`config.mk`:
```
export PLATFORM = asap7
export DESIGN_NAME = fetch_unit
export DESIGN_NICKNAME = d
export VERILOG_FILES = /design/src/rtl/fetch_unit.sv
export SDC_FILE = /design/constraint.sdc
export NUM_CORES = 1
export LEC_CHECK = 0
export BUFFER_PORTS_ARGS = -buffer_cell BUFx2_ASAP7_75t_R
export CORE_MARGIN = 1
export CORE_UTILIZATION = 45
export CORNER = BC
export CTS_CLUSTER_DIAMETER = 15
export CTS_CLUSTER_SIZE = 28
export DETAILED_ROUTE_END_ITERATION = 8
export HOLD_SLACK_MARGIN = 6.0
export PLACE_DENSITY = 0.66
export SLEW_MARGIN = 20
export SYNTH_ARGS = -nofsm -noshare
export SYNTH_HDL_FRONTEND = slang
export SYNTH_SLANG_ARGS = --single-unit
```
`constraint.sdc`:
```
# times in ps, capacitances in fF
create_clock -name clock -period 310 [get_ports clock]
set_clock_uncertainty 5 [all_clocks]
set_input_delay 15.5 -clock clock [delete_from_list [all_inputs] [get_ports clock]]
set_output_delay 15.5 -clock clock [all_outputs]
set_load 2 [all_outputs]
```
`src/rtl/fetch_unit.sv`:
```
// fetch_unit: instruction fetch front end.
// A pc register addresses an asynchronous ROM; each returned word is pushed,
// together with its address, into a small show-ahead buffer drained by decode.
// Redirects flush the buffer and restart fetch at a new target.
//
// Build option: define FETCH_ALIGN_CHECK_EN to treat a misaligned redirect
// target as a sticky fault (fetch stops until reset). Without it the low two
// bits of the redirect target are simply cleared and the unit never faults.
//
// Handshake toward decode: a head entry transfers on a rising edge where
// instr_valid and instr_ready are both high; while instr_valid is high and
// instr_ready is low, instr_data/instr_pc hold their value; instr_valid never
// depends on instr_ready.

module fetch_unit #(
    parameter int                WIDTH    = 32,
    parameter logic [WIDTH-1:0]  RESET_PC = '0,
    parameter int                DEPTH    = 4
) (
    input  logic             clock,
    input  logic             reset,
    output logic [WIDTH-1:0] rom_address,
    input  logic [WIDTH-1:0] rom_rdata,
    input  logic             redirect_valid,
    input  logic [WIDTH-1:0] redirect_pc,
    output logic             instr_valid,
    input  logic             instr_ready,
    output logic [WIDTH-1:0] instr_data,
    output logic [WIDTH-1:0] instr_pc,
    output logic             fetch_fault,
    output logic [0:0]       fsm_state
);

    localparam int PW = $clog2(DEPTH);

    localparam logic [0:0]  ST_RUN     = 1'b0;
    localparam logic [0:0]  ST_FAULT   = 1'b1;
    localparam logic [PW:0] COUNT_FULL = (PW+1)'(DEPTH);

    logic [0:0]       state;
    logic [WIDTH-1:0] pc;
    logic [PW-1:0]    head;
    logic [PW-1:0]    tail;
    logic [PW:0]      count;
    logic             push;
    logic             pop;
    logic             misaligned;
    logic [WIDTH-1:0] target;

    logic [WIDTH-1:0] data_mem [DEPTH];
    logic [WIDTH-1:0] pc_mem   [DEPTH];

    // Redirect target decode: either flag a misaligned target or round it down.
`ifdef FETCH_ALIGN_CHECK_EN
    assign misaligned = redirect_valid && (redirect_pc[1:0] != 2'b00);
    assign target     = redirect_pc;
`else
    assign misaligned = 1'b0;
    assign target     = redirect_pc & ~WIDTH'(3);
`endif

    // Handshake and push/pop qualification; a redirect suppresses both.
    // A full buffer never pushes, even if the head is popped in the same cycle.
    always_comb begin
        instr_valid = 1'b0;
        pop         = 1'b0;
        push        = 1'b0;
        instr_valid = (count != '0) && !redirect_valid;
        pop         = instr_valid && instr_ready;
        push        = (state == ST_RUN) && (count != COUNT_FULL) && !redirect_valid;
    end

`ifdef FETCH_ALIGN_CHECK_EN
    logic fault_q;

    // Run/fault state: a misaligned redirect while running stops fetch for good.
    always_ff @(posedge clock) begin
        if (reset) begin
            state   <= ST_RUN;
            fault_q <= 1'b0;
        end else if (misaligned && (state == ST_RUN)) begin
            state   <= ST_FAULT;
            fault_q <= 1'b1;
        end
    end

    assign fetch_fault = fault_q;
`else
    // Run/fault state: without alignment checking the unit always runs.
    always_ff @(posedge clock) begin
        if (reset) begin
            state <= ST_RUN;
        end
    end

    assign fetch_fault = 1'b0;
`endif

    // Program counter: reset value, redirect target, or sequential advance.
    // Once faulted, redirects flush but leave pc where it stopped.
    always_ff @(posedge clock) begin
        if (reset) begin
            pc <= RESET_PC;
        end else if (redirect_valid) begin
            if ((state == ST_RUN) && !misaligned) begin
                pc <= target;
            end
        end else if (push) begin
            pc <= pc + WIDTH'(4);
        end
    end

    // Buffer bookkeeping: pointers wrap naturally since DEPTH is a power of two.
    always_ff @(posedge clock) begin
        if (reset || redirect_valid) begin
            head  <= '0;
            tail  <= '0;
            count <= '0;
        end else begin
            if (push) begin
                tail <= tail + PW'(1);
            end
            if (pop) begin
                head <= head + PW'(1);
            end
            case ({push, pop})
                2'b10:   count <= count + (PW+1)'(1);
                2'b01:   count <= count - (PW+1)'(1);
                default: count <= count;
            endcase
        end
    end

    // Buffer storage: contents are don't-care until written, so no reset.
    always_ff @(posedge clock) begin
        if (push) begin
            data_mem[tail] <= rom_rdata;
            pc_mem[tail]   <= pc;
        end
    end

    assign rom_address = pc;
    assign instr_data  = data_mem[head];
    assign instr_pc    = pc_mem[head];
    assign fsm_state   = state;

endmodule

```
==> results.py, run 1 <==
metrics = {
    "route": {
        "wl_m2_microns": 1730,
        "routed_wirelength_microns": 4240,
        "first_iter_violations": 281,
        "wl_m4_microns": 341,
        "detailroute.via_count": 14900,
        "drt_first_pass_iters": 4,
        "avgRoutedWirePerCell_microns": 1.94,
        "drt-vias-per-instance": 6.84,
        "detail-route-antenna-nets": 0,
        "drcViolationCount": 0,
        "m3_wirelength_microns": 2080,
    },
    "power": {
        "pwr_density_cell_nw_per_um2": 15100,
        "cellLeakagePower_nw": 148,
        "irDropWorstVdd_v": 0.00489,
    },
    "global_routing": {
        "first_global_vias": 13700,
        "maximum_number_of_pins_on_one_net_before_global_route_repair": 66,
        "overflow": 0,
        "grt_first_pass_wirelength_microns": 6690,
        "grt_use_total_pct": 9.45,
    },
    "clocking": {
        "cts.reportedPaths.clkPinSlew_ps": 25,
        "clk_path_buf_depth": 3,
        "cts-root-buf": "BUFx4_ASAP7_75t_R",
        "worstSkewPairLatency_ps": 70,
        "h_tree_levels": 1,
        "clock_sinks": 287,
        "cts.repair.resized": 0,
        "cts_tree": "done",
        "numCtsBuffers": 14,
    },
    "timing": {
        "timing.final.setup_violations": 0,
        "timing_max_transition_violations_final": 0,
        "slew-limit-headroom_pct": 56.5,
        "achievable-frequency_mhz": 3480,
        "timing.final.crit_share_pct": 92.7,
        "post-route-min-period_ps": 287,
        "setup_ws_ps": 22.6,
        "finalHoldViolations": 0,
        "setup_tns_ps": 0,
        "rsz0062_at_grt": "no",
        "worst_pin_slew_ps": 139,
    },
    "critical_path": {
        "start_kind": "flop",
        "largest_driver_fanout_on_the_critical_path": 44,
        "crit_type": "flop to output port",
        "critical_path.endpoint_type": "output port",
        "timing.critical_path.required_ps": 290,
        "worst-endpoint-arrival_ps": 267,
    },
    "run": {
        "maxCapViolations": 0,
    },
    "die": {
        "core_area_sq_um": 433,
        "floorplan.initialDensity_pct": 45.4,
        "die_width_microns": 22.9,
        "rows": 77,
        "top_level_ports": 167,
        "vertical_die_dimension_microns": 22.9,
        "fp.dieArea_sq_um": 525,
    },
    "layout": {
        "nNetsFinal": 2088,
        "num-fill-cells": 2272,
        "areaGrowthSynthToFinish_pct": 19.4,
        "antenna_cells_inserted": 0,
        "final_layout_size_suffix_gt1_share_pct": 42.7,
        "finish.utilization_pct": 54.3,
    },
    "logic_synthesis": {
        "synth-seq-cells": 287,
        "post-synth-top-area-cell": "DFFHQNx1_ASAP7_75t_R",
        "yosysUniqueCellTypes": 37,
        "post-synth-top-area-fraction_pct": 42.5,
        "synth.yosys.seq_area_share_pct": 42.5,
        "synth.yosys.warnings": 1,
        "netlist_instances": 1601,
        "yosys-top-cells-area": "DFFHQNx1_ASAP7_75t_R 42%, AO21x1_ASAP7_75t_R 12%, NAND2x1_ASAP7_75t_R 8.8%",
        "synthesis.area_sq_um": 197,
        "post_synth.cell_area_avg_sq_um": 0.123,
    },
    "placed_design": {
        "hpwl_microns": 2660,
        "placer_congestion_estimate": 0.533,
        "place_ws_ps": 52.7,
        "portBuffers": 158,
    },
    "min_path": {
        "holdCritPathClass": "input port to flop",
    },
    "status": {
        "status": "complete, no violations",
    },
}
==> final timing paths <==
| path | from | end | slack [ps] | depth (start not counted) |
|---|---|---|---|---|
| setup / recovery | flop | instr_pc[20] | 23 | 4 |
| hold / removal | redirect_pc[29] | rom_address[29]$_SDFFE_PP0P_ | 9 | 7 |
| setup reg to reg | count[0]$_SDFFE_PP0P_ | data_mem[1][31]$_DFFE_PP_ | 40 | 7 |
| hold reg to reg | data_mem[3][25]$_DFFE_PP_ | data_mem[3][25]$_DFFE_PP_ | 40 | 2 |
==> layout by cell type, fill, tap and decap left out, drive strengths merged, types with 7 or more instances in the layout <==
cell / netlist / final
NOR2: 133 / 133
INV: 166 / 166
AOI21: 10 / 10
AO21: 272 / 272
OR3: 30 / 30
AND2: 74 / 74
XNOR2: 8 / 8
DFFHQN: 287 / 287
OR2: 7 / 7
OR4: 12 / 12
NAND2: 198 / 198
OA211: 65 / 65
OA21: 136 / 136
AND3: 29 / 29
BUF: 133 / 551
==> registers in the layout, indices dropped and copies added (netlist names), named ones only <==
signal / count
pc_mem: 120
tail: 2
count: 3
rom_address: 30
head: 2
data_mem: 128
==> kinds of logic (layout without fill, tap and decap cells) <==
family | Yosys count | after routing | share of synthesized area (%)
buf+inv | 299 | 718 | 8.70
other cells | 1 | 6 | 0.0222
simple gates | 499 | 499 | 22.7
flops | 287 | 287 | 42.5
xor+xnor | 9 | 9 | 0.740
compound gates | 506 | 506 | 25.3
==> cells in the mapped netlist <==
cell                  number
AND2x2_ASAP7_75t_R        74
AND3x1_ASAP7_75t_R        29
AND4x1_ASAP7_75t_R         2
AND5x1_ASAP7_75t_R         6
AO21x1_ASAP7_75t_R       272
AO221x2_ASAP7_75t_R        2
AO22x1_ASAP7_75t_R         2
AO22x2_ASAP7_75t_R         1
AO31x2_ASAP7_75t_R         2
AO32x1_ASAP7_75t_R         3
AO32x2_ASAP7_75t_R         2
AOI211x1_ASAP7_75t_R       1
AOI21x1_ASAP7_75t_R       10
BUFx2_ASAP7_75t_R        129
BUFx3_ASAP7_75t_R          2
BUFx6f_ASAP7_75t_R         2
DFFHQNx1_ASAP7_75t_R     287
INVx1_ASAP7_75t_R        166
NAND2x1_ASAP7_75t_R      198
NOR2x1_ASAP7_75t_R       133
NOR3x1_ASAP7_75t_R         1
NOR3x2_ASAP7_75t_R         2
OA211x2_ASAP7_75t_R       65
OA21x2_ASAP7_75t_R       136
OA31x2_ASAP7_75t_R         3
OAI21x1_ASAP7_75t_R        6
OAI22x1_ASAP7_75t_R        1
OR2x2_ASAP7_75t_R          7
OR3x1_ASAP7_75t_R         28
OR3x2_ASAP7_75t_R          2
OR4x1_ASAP7_75t_R         11
OR4x2_ASAP7_75t_R          1
OR5x1_ASAP7_75t_R          5
TIELOx1_ASAP7_75t_R        1
XNOR2x1_ASAP7_75t_R        1
XNOR2x2_ASAP7_75t_R        7
XOR2x2_ASAP7_75t_R         1
==> critical path, stage by stage (launching register included) <==
cell and delay (ps):
DFFHQNx3_ASAP7_75t_R 65, BUFx6f_ASAP7_75t_R 27, OA211x2_ASAP7_75t_R 41, AO21x1_ASAP7_75t_R 17, BUFx2_ASAP7_75t_R 17
==> report_power, final <==
part	leakage (nW)	total [W]	switching, W	internal, W
Sequential	44.6	0.00196	0.000184	0.00177
Combinational	101	0.000913	0.000352	0.000560
Clock	2.54	0.000674	0.000444	0.000230
Total	148	0.00354	0.000980	0.00256
==> cell type report <==
type | instances | area, sq um | area share (%)
Clock buffer | 20 | 2.77 | 1.18
Clock inverter | 1 | 0.437 | 0.186
Inverter | 166 | 7.26 | 3.09
Multi-Input combinational cell | 1014 | 96.2 | 40.9
Sequential cell | 287 | 83.7 | 35.6
Tap cell | 154 | 4.49 | 1.91
Tie cell | 6 | 0.262 | 0.112
Timing Repair Buffer | 531 | 40.1 | 17.0
==> per-layer routing <==
layer	track usage [%]	share of wire, %	up-vias
M7	0	0	-
M6	0	0	0
M5	1.20	1.9	0
M4	1.81	8.1	100
M3	20.1	49	697
M2	22.5	41	8052
M1	-	-	6052
==> repair_timing <==
action                                  4_1_cts  5_1_grt
hold buffers                                331        1
endpoints found under the hold margin       165        1
endpoints found under the setup margin        0       14
setup buffers                                 0        4
==> per-stage QoR <==
stage / power [W] / cell area (sq um) / hold slack [ps] / cells
floorplan: 0.00266 / 197 / 13.5 / 1606
global placement: 0.00279 / 207 / 26.3 / 1822
detailed placement: 0.00279 / 207 / 26.6 / 1822
CTS: 0.00356 / 235 / 6.75 / 2174
global route: 0.00365 / 235 / 6.46 / 2179
finish: 0.00354 / 235 / 8.70 / 2179
Power figures use the tool's default switching activity.
==> inputs of run 2 (changes only) <==
--- a/config.mk
+++ b/config.mk
@@ -6,6 +6,7 @@
 export NUM_CORES = 1
 export LEC_CHECK = 0
 export BUFFER_PORTS_ARGS = -buffer_cell BUFx2_ASAP7_75t_R
+export CORE_ASPECT_RATIO = 1.4
 export CORE_MARGIN = 1
 export CORE_UTILIZATION = 45
 export CORNER = BC
==> run 2 against run 1 <==
  * Utilization up 0.19 points
  * Worst setup slack got worse by 9.4 ps
  * First-iteration DRC count shrank 23%
  * Sequential share of layout area down 0.059 points
  * Sequential power barely moved
  * Critical path type unchanged
  * Sequential cell count stayed put
  * Cell count shrank 0.41%
  * Register-to-register slack better by 2 ps
  * Fmax is 3.2% lower
==> results.py, run 2 (synthesized netlist as in run 1, its figures left out) <==
metrics = {
    "timing": {
        "worst_pin_slew_ps": 138,
        "timing.final.setup_violations": 0,
        "finalHoldViolations": 0,
        "setup_tns_ps": 0,
        "post-route-min-period_ps": 297,
        "timing.final.crit_share_pct": 95.7,
        "slew-limit-headroom_pct": 56.7,
        "achievable-frequency_mhz": 3370,
        "setup_ws_ps": 13.3,
        "timing_max_transition_violations_final": 0,
        "rsz0062_at_grt": "no",
    },
    "critical_path": {
        "crit-reg2reg-launch": "rom_address[8]$_SDFFE_PP0P_",
        "worst_r2r_endpoint": "rom_address[28]$_SDFFE_PP0P_",
        "crit_type": "flop to output port",
        "worstRegToRegCells": 6,
        "start_kind": "flop",
        "worst-endpoint-arrival_ps": 276,
        "largest_driver_fanout_on_the_critical_path": 48,
        "critical_path.endpoint_type": "output port",
        "cell_chain_of_the_critical_path": "BUFx6f -> OA211x2 -> AO21x1 -> BUFx2",
        "critical_path_s_slowest_cell": "DFFHQNx3_ASAP7_75t_R",
        "regToRegSetupSlack_ps": 42,
        "critical_path.max_stage_delay_ps": 77,
        "timing.critical_path.required_ps": 290,
    },
    "layout": {
        "finish.utilization_pct": 54.5,
        "final_common_cell": "BUFx2_ASAP7_75t_R",
        "layout.cells.most_common_list": "457 x BUFx2_ASAP7_75t_R, 286 x DFFHQNx1_ASAP7_75t_R, 272 x AO21x1_ASAP7_75t_R",
        "antenna_cells_inserted": 0,
        "finalInstanceArea_sq_um": 236,
        "areaGrowthSynthToFinish_pct": 19.6,
        "num-fill-cells": 2191,
        "nNetsFinal": 2052,
        "largest_reg_flops": 128,
        "largest_register": "data_mem",
        "stdcell_count": 2170,
        "final_layout_size_suffix_gt1_share_pct": 41.6,
    },
    "route": {
        "drt-vias-per-instance": 6.74,
        "detailroute.via_count": 14600,
        "drt_first_pass_iters": 4,
        "detail-route-antenna-nets": 0,
        "first_iter_violations": 216,
        "drcViolationCount": 0,
        "avgRoutedWirePerCell_microns": 1.94,
        "routed_wirelength_microns": 4220,
    },
    "global_routing": {
        "grtUsagem3_pct": 21.4,
        "use_m4_pct": 2.04,
        "grt_use_total_pct": 9.65,
        "first_global_vias": 14100,
        "maximum_number_of_pins_on_one_net_before_global_route_repair": 63,
        "globalRoutem2Util_pct": 21.4,
        "busiest_layer": "M3",
        "overflow": 0,
        "grt_first_pass_wirelength_microns": 6730,
    },
    "placed_design": {
        "placer_congestion_estimate": 0.534,
        "hpwl_microns": 2750,
        "dp_cells": 1855,
        "placed_area_sq_um": 209,
        "place_ws_ps": 57.7,
        "portBuffers": 158,
    },
    "run": {
        "maxCapViolations": 0,
    },
    "die": {
        "top_level_ports": 167,
        "fp.dieArea_sq_um": 526,
        "core_area_sq_um": 433,
        "floorplan.initialDensity_pct": 45.5,
        "rows": 91,
        "die_width_microns": 19.7,
        "vertical_die_dimension_microns": 26.8,
    },
    "min_path": {
        "holdCritPathClass": "input port to flop",
        "hold_path_startpoint": "rom_rdata[22]",
        "hold_path_cell_cnt": 6,
        "timing.hold.worst_endpoint": "data_mem[2][22]$_DFFE_PP_",
    },
    "clocking": {
        "clock_sinks": 287,
        "cts-root-buf": "BUFx8_ASAP7_75t_R",
        "cts.reportedPaths.clkPinSlew_ps": 19,
        "cts_tree": "done",
        "numCtsBuffers": 14,
        "clk_path_buf_depth": 3,
        "worstSkewPairLatency_ps": 65,
        "post_cts.repair.setup_buffers": 0,
        "h_tree_levels": 1,
        "cts.repair.resized": 0,
        "cts_hold_repair.buffers": 294,
    },
    "power": {
        "cellLeakagePower_nw": 149,
        "irDropWorstVdd_v": 0.00557,
        "pwr_density_cell_nw_per_um2": 16000,
    },
    "status": {
        "status": "complete, no violations",
    },
}
-- run 2: cell types whose count changed in the layout (fill, tap and decap cells not counted) --
cell,before,now
BUFx16f_ASAP7_75t_R,0,12
BUFx2_ASAP7_75t_R,495,457
BUFx3_ASAP7_75t_R,28,24
BUFx4_ASAP7_75t_R,3,0
BUFx6f_ASAP7_75t_R,13,18
BUFx8_ASAP7_75t_R,12,3
-- run 2: worst max-delay path by stage --
stage | start | to | slack, ps | cells after the start
after floorplan | rom_address[8]$_SDFFE_PP0P_ | rom_address[30]$_SDFFE_PP0P_ | 86 | 7
after global placement | rom_address[8]$_SDFFE_PP0P_ | rom_address[28]$_SDFFE_PP0P_ | 59 | 5
after detailed placement | rom_address[3]$_SDFFE_PP0P_ | rom_address[28]$_SDFFE_PP0P_ | 58 | 5
after CTS | flop | instr_pc[18] | 19 | 4
after global routing | flop | instr_pc[18] | 5 | 4
final | flop | instr_pc[18] | 13 | 4
-- run 2: worst max-delay path: cells and delay by family (launching register included) --
kind            cells  cell delay (ps)
flops               1               77
compound gates      2               55
buf+inv             2               53
-- run 2: layout make-up --
| type | instances | area [sq um] | area share (%) |
|---|---|---|---|
| Clock buffer | 19 | 4.67 | 1.98 |
| Clock inverter | 1 | 0.437 | 0.186 |
| Inverter | 166 | 7.26 | 3.08 |
| Multi-Input combinational cell | 1014 | 96.2 | 40.8 |
| Sequential cell | 287 | 83.7 | 35.5 |
| Tap cell | 182 | 5.31 | 2.25 |
| Tie cell | 6 | 0.262 | 0.111 |
| Timing Repair Buffer | 495 | 37.7 | 16.0 |
-- run 2: power by group --
group,switching (W),internal (W)
combinational,0.000353,0.000555
sequential,0.000184,0.00178
clock,0.000482,0.000422
-- run 2: routing by layer --
metal	vias up	routed length, microns
M1	5981	-
M2	7870	1640
M3	678	2150
M4	87	344
M5	0	80
M6	0	0
M7	-	0
-- run 2: stage by stage --
stage | total power, W | hold slack, ps
5_1_grt | 0.00388 | 6.20
2_1_floorplan | 0.00266 | 13.5
6_report | 0.00378 | 8.41
3_5_place_dp | 0.00280 | 27.1
4_1_cts | 0.00379 | 6.24
3_3_place_gp | 0.00279 | 27.0
==> inputs of run 3 (changes only) <==
==> constraint.sdc (replaced) <==
# times in ps, capacitances in fF
create_clock -name clock -period 310 [get_ports clock]
set_clock_uncertainty 5 [all_clocks]
set_input_delay 62 -clock clock [delete_from_list [all_inputs] [get_ports clock]]
set_output_delay 62 -clock clock [all_outputs]
set_load 2 [all_outputs]
==> run 3 against run 2 <==
  * The run now ends with negative setup slack unresolved
  * Cell count is 12% lower
  * Wire length shrank 2.2%
  * Die area unchanged
  * Non-clock buffer count down 264
  * Combinational power is 12% lower
  * Critical path depth up 2
  * Fmax down 4.3%
  * Global-route usage fell by 0.53 points
  * Hold slack got worse by 1.7 ps
  * Via count shrank 7.7%
  * Total power shrank 2.7%
  * Sequential share of layout area is 2.7 points higher
  * Critical path type unchanged
  * Largest power group unchanged
  * Highest routed layer unchanged
==> results.py, run 3 (synthesized netlist as in run 1, its figures left out) <==
metrics = {
    "status": {
        "status": "finished with violations",
        "failed_checks": "negative setup slack",
    },
    "timing": {
        "achievable-frequency_mhz": 3230,
        "rsz0062_at_grt": "yes",
        "worst_pin_slew_ps": 145,
        "finalHoldViolations": 0,
        "timing_max_transition_violations_final": 0,
        "post-route-min-period_ps": 310,
        "slew-limit-headroom_pct": 54.8,
        "setup_ws_ps": -0.0471,
        "timing.final.setup_violations": 1,
        "timing.final.crit_share_pct": 100,
    },
    "critical_path": {
        "critical_path.max_stage_delay_ps": 57,
        "cell_chain_of_the_critical_path": "BUFx6f -> BUFx16f -> NAND2x1 -> OA211x2 -> AO21x1 -> BUFx2",
        "regToRegSetupSlack_ps": 48,
        "largest_driver_fanout_on_the_critical_path": 25,
        "critical_path_s_slowest_cell": "DFFHQNx3_ASAP7_75t_R",
        "worst-endpoint-arrival_ps": 243,
        "crit-reg2reg-launch": "count[2]$_SDFFE_PP0P_",
        "crit_type": "flop to output port",
        "worst_r2r_endpoint": "pc_mem[1][10]$_DFFE_PP_",
        "worstRegToRegCells": 6,
        "critical_path.endpoint_type": "output port",
        "timing.critical_path.required_ps": 243,
        "start_kind": "flop",
    },
    "power": {
        "netSwitchingFraction_pct": 27.0,
        "pwr_density_cell_nw_per_um2": 16800,
        "cellLeakagePower_nw": 144,
        "p_sw_w": 0.000993,
        "comb_power_share_pct": 21.8,
        "seqPwrFrac_pct": 53.4,
        "clock_power_share_pct": 24.8,
        "internal_power_w": 0.00268,
        "irDropWorstVdd_v": 0.00551,
        "total_power_w": 0.00368,
    },
    "layout": {
        "areaGrowthSynthToFinish_pct": 11.1,
        "final_layout_size_suffix_gt1_share_pct": 32.9,
        "nNetsFinal": 1788,
        "largest_register": "data_mem",
        "antenna_cells_inserted": 0,
        "num-fill-cells": 2252,
        "final_common_cell": "DFFHQNx1_ASAP7_75t_R",
        "layout.cells.most_common_list": "286 x DFFHQNx1_ASAP7_75t_R, 272 x AO21x1_ASAP7_75t_R, 196 x NAND2x1_ASAP7_75t_R",
        "stdcell_count": 1907,
        "largest_reg_flops": 128,
    },
    "die": {
        "floorplan.initialDensity_pct": 45.5,
        "rows": 91,
        "die_width_microns": 19.7,
        "fp.dieArea_sq_um": 526,
        "top_level_ports": 167,
        "core_area_sq_um": 433,
        "vertical_die_dimension_microns": 26.8,
    },
    "clocking": {
        "h_tree_levels": 1,
        "cts-root-buf": "BUFx8_ASAP7_75t_R",
        "cts_tree": "done",
        "numCtsBuffers": 14,
        "clk_path_buf_depth": 3,
        "clock_sinks": 287,
        "cts.reportedPaths.clkPinSlew_ps": 20,
        "worstSkewPairLatency_ps": 66,
    },
    "run": {
        "maxCapViolations": 0,
    },
    "route": {
        "avgRoutedWirePerCell_microns": 2.16,
        "detail-route-antenna-nets": 0,
        "drt-vias-per-instance": 7.07,
        "detailroute.via_count": 13500,
        "first_iter_violations": 226,
        "drcViolationCount": 0,
        "routed_wirelength_microns": 4130,
        "drt_first_pass_iters": 4,
    },
    "placed_design": {
        "portBuffers": 158,
        "hpwl_microns": 2680,
        "dp_cells": 1851,
        "placer_congestion_estimate": 0.535,
    },
    "min_path": {
        "timing.hold.worst_endpoint": "data_mem[1][7]$_DFFE_PP_",
        "hold_path_cell_cnt": 2,
        "hold_path_startpoint": "rom_rdata[7]",
        "holdCritPathClass": "input port to flop",
    },
    "global_routing": {
        "maximum_number_of_pins_on_one_net_before_global_route_repair": 63,
        "grt_use_total_pct": 9.12,
        "first_global_vias": 12500,
        "grt_first_pass_wirelength_microns": 6260,
        "overflow": 0,
    },
}
[run 3: changes by cell type in the layout (fill, tap and decap cells not counted), sizes merged]
| cell | delta |
|---|---|
| BUF | -263 |
[run 3: power by group through the flow]
stage                     clock (W)  sequential (W)  combinational, W
after global placement            0         0.00201          0.000779
final                      0.000912         0.00196          0.000800
after floorplan                   0         0.00199          0.000668
after global routing       0.000956         0.00198          0.000840
after detailed placement          0         0.00201          0.000784
after CTS                  0.000923         0.00197          0.000797
[run 3: repair_timing]
action	in CTS	in global routing
cloned	0	5
pin swaps	10	14
endpoints found under the hold margin	22	11
setup buffers	2	5
gates resized for setup	14	33
setup endpoints to repair	61	53
hold buffers	17	6
[run 3: per-stage QoR]
stage / TNS (ps) / hold slack (ps) / setup slack [ps] / instance area, sq um / util, %
4_1_cts: -37.9 / 6.17 / -3.87 / 216 / 49.9
3_3_place_gp: 0 / 39.6 / 52.2 / 209 / 48.3
6_report: -0.0471 / 6.70 / -0.0471 / 219 / 50.6
2_1_floorplan: 0 / 38.6 / 86.1 / 197 / -
3_5_place_dp: 0 / 39.6 / 52.1 / 209 / 48.3
5_1_grt: -16.2 / 6.08 / -5.94 / 219 / 50.6
[run 3: critical path: cells and delay by family (launching register included)]
family	cells	cell delay, ps
DFF	1	57
AOI/OAI and AO/OA	2	43
and+or+nand+nor	1	9
buffers and inverters	3	51
[run 3: worst max-delay path by stage]
stage	end	slack, ps	from	depth (start not counted)
global placement	pc_mem[1][9]$_DFFE_PP_	52	redirect_valid	6
finish	instr_data[9]	-0.05	flop	6
floorplan	rom_address[30]$_SDFFE_PP0P_	86	rom_address[8]$_SDFFE_PP0P_	7
global route	instr_pc[18]	-6	flop	5
CTS	instr_pc[20]	-4	flop	4
detailed placement	pc_mem[1][9]$_DFFE_PP_	52	redirect_valid	6
[run 3: cell type report]
cell class / instances / area, sq um / area share, %
timing repair buffer: 231 / 20.8 / 9.50
tap: 182 / 5.31 / 2.43
tie: 6 / 0.262 / 0.120
inverter: 166 / 7.28 / 3.33
sequential: 287 / 83.7 / 38.3
multi-input combinational: 1014 / 96.3 / 44.0
clock buffer: 20 / 4.74 / 2.17
clock inverter: 1 / 0.437 / 0.200
[run 3: per-layer routing]
| metal | up-vias | track usage, % | routed length, microns |
|---|---|---|---|
| M5 | 0 | 1.72 | 91 |
| M6 | 0 | 0 | 0 |
| M1 | 5453 | - | - |
| M7 | - | 0 | 0 |
| M2 | 7327 | 20.2 | 1590 |
| M4 | 85 | 2.51 | 363 |
| M3 | 625 | 19.7 | 2090 |
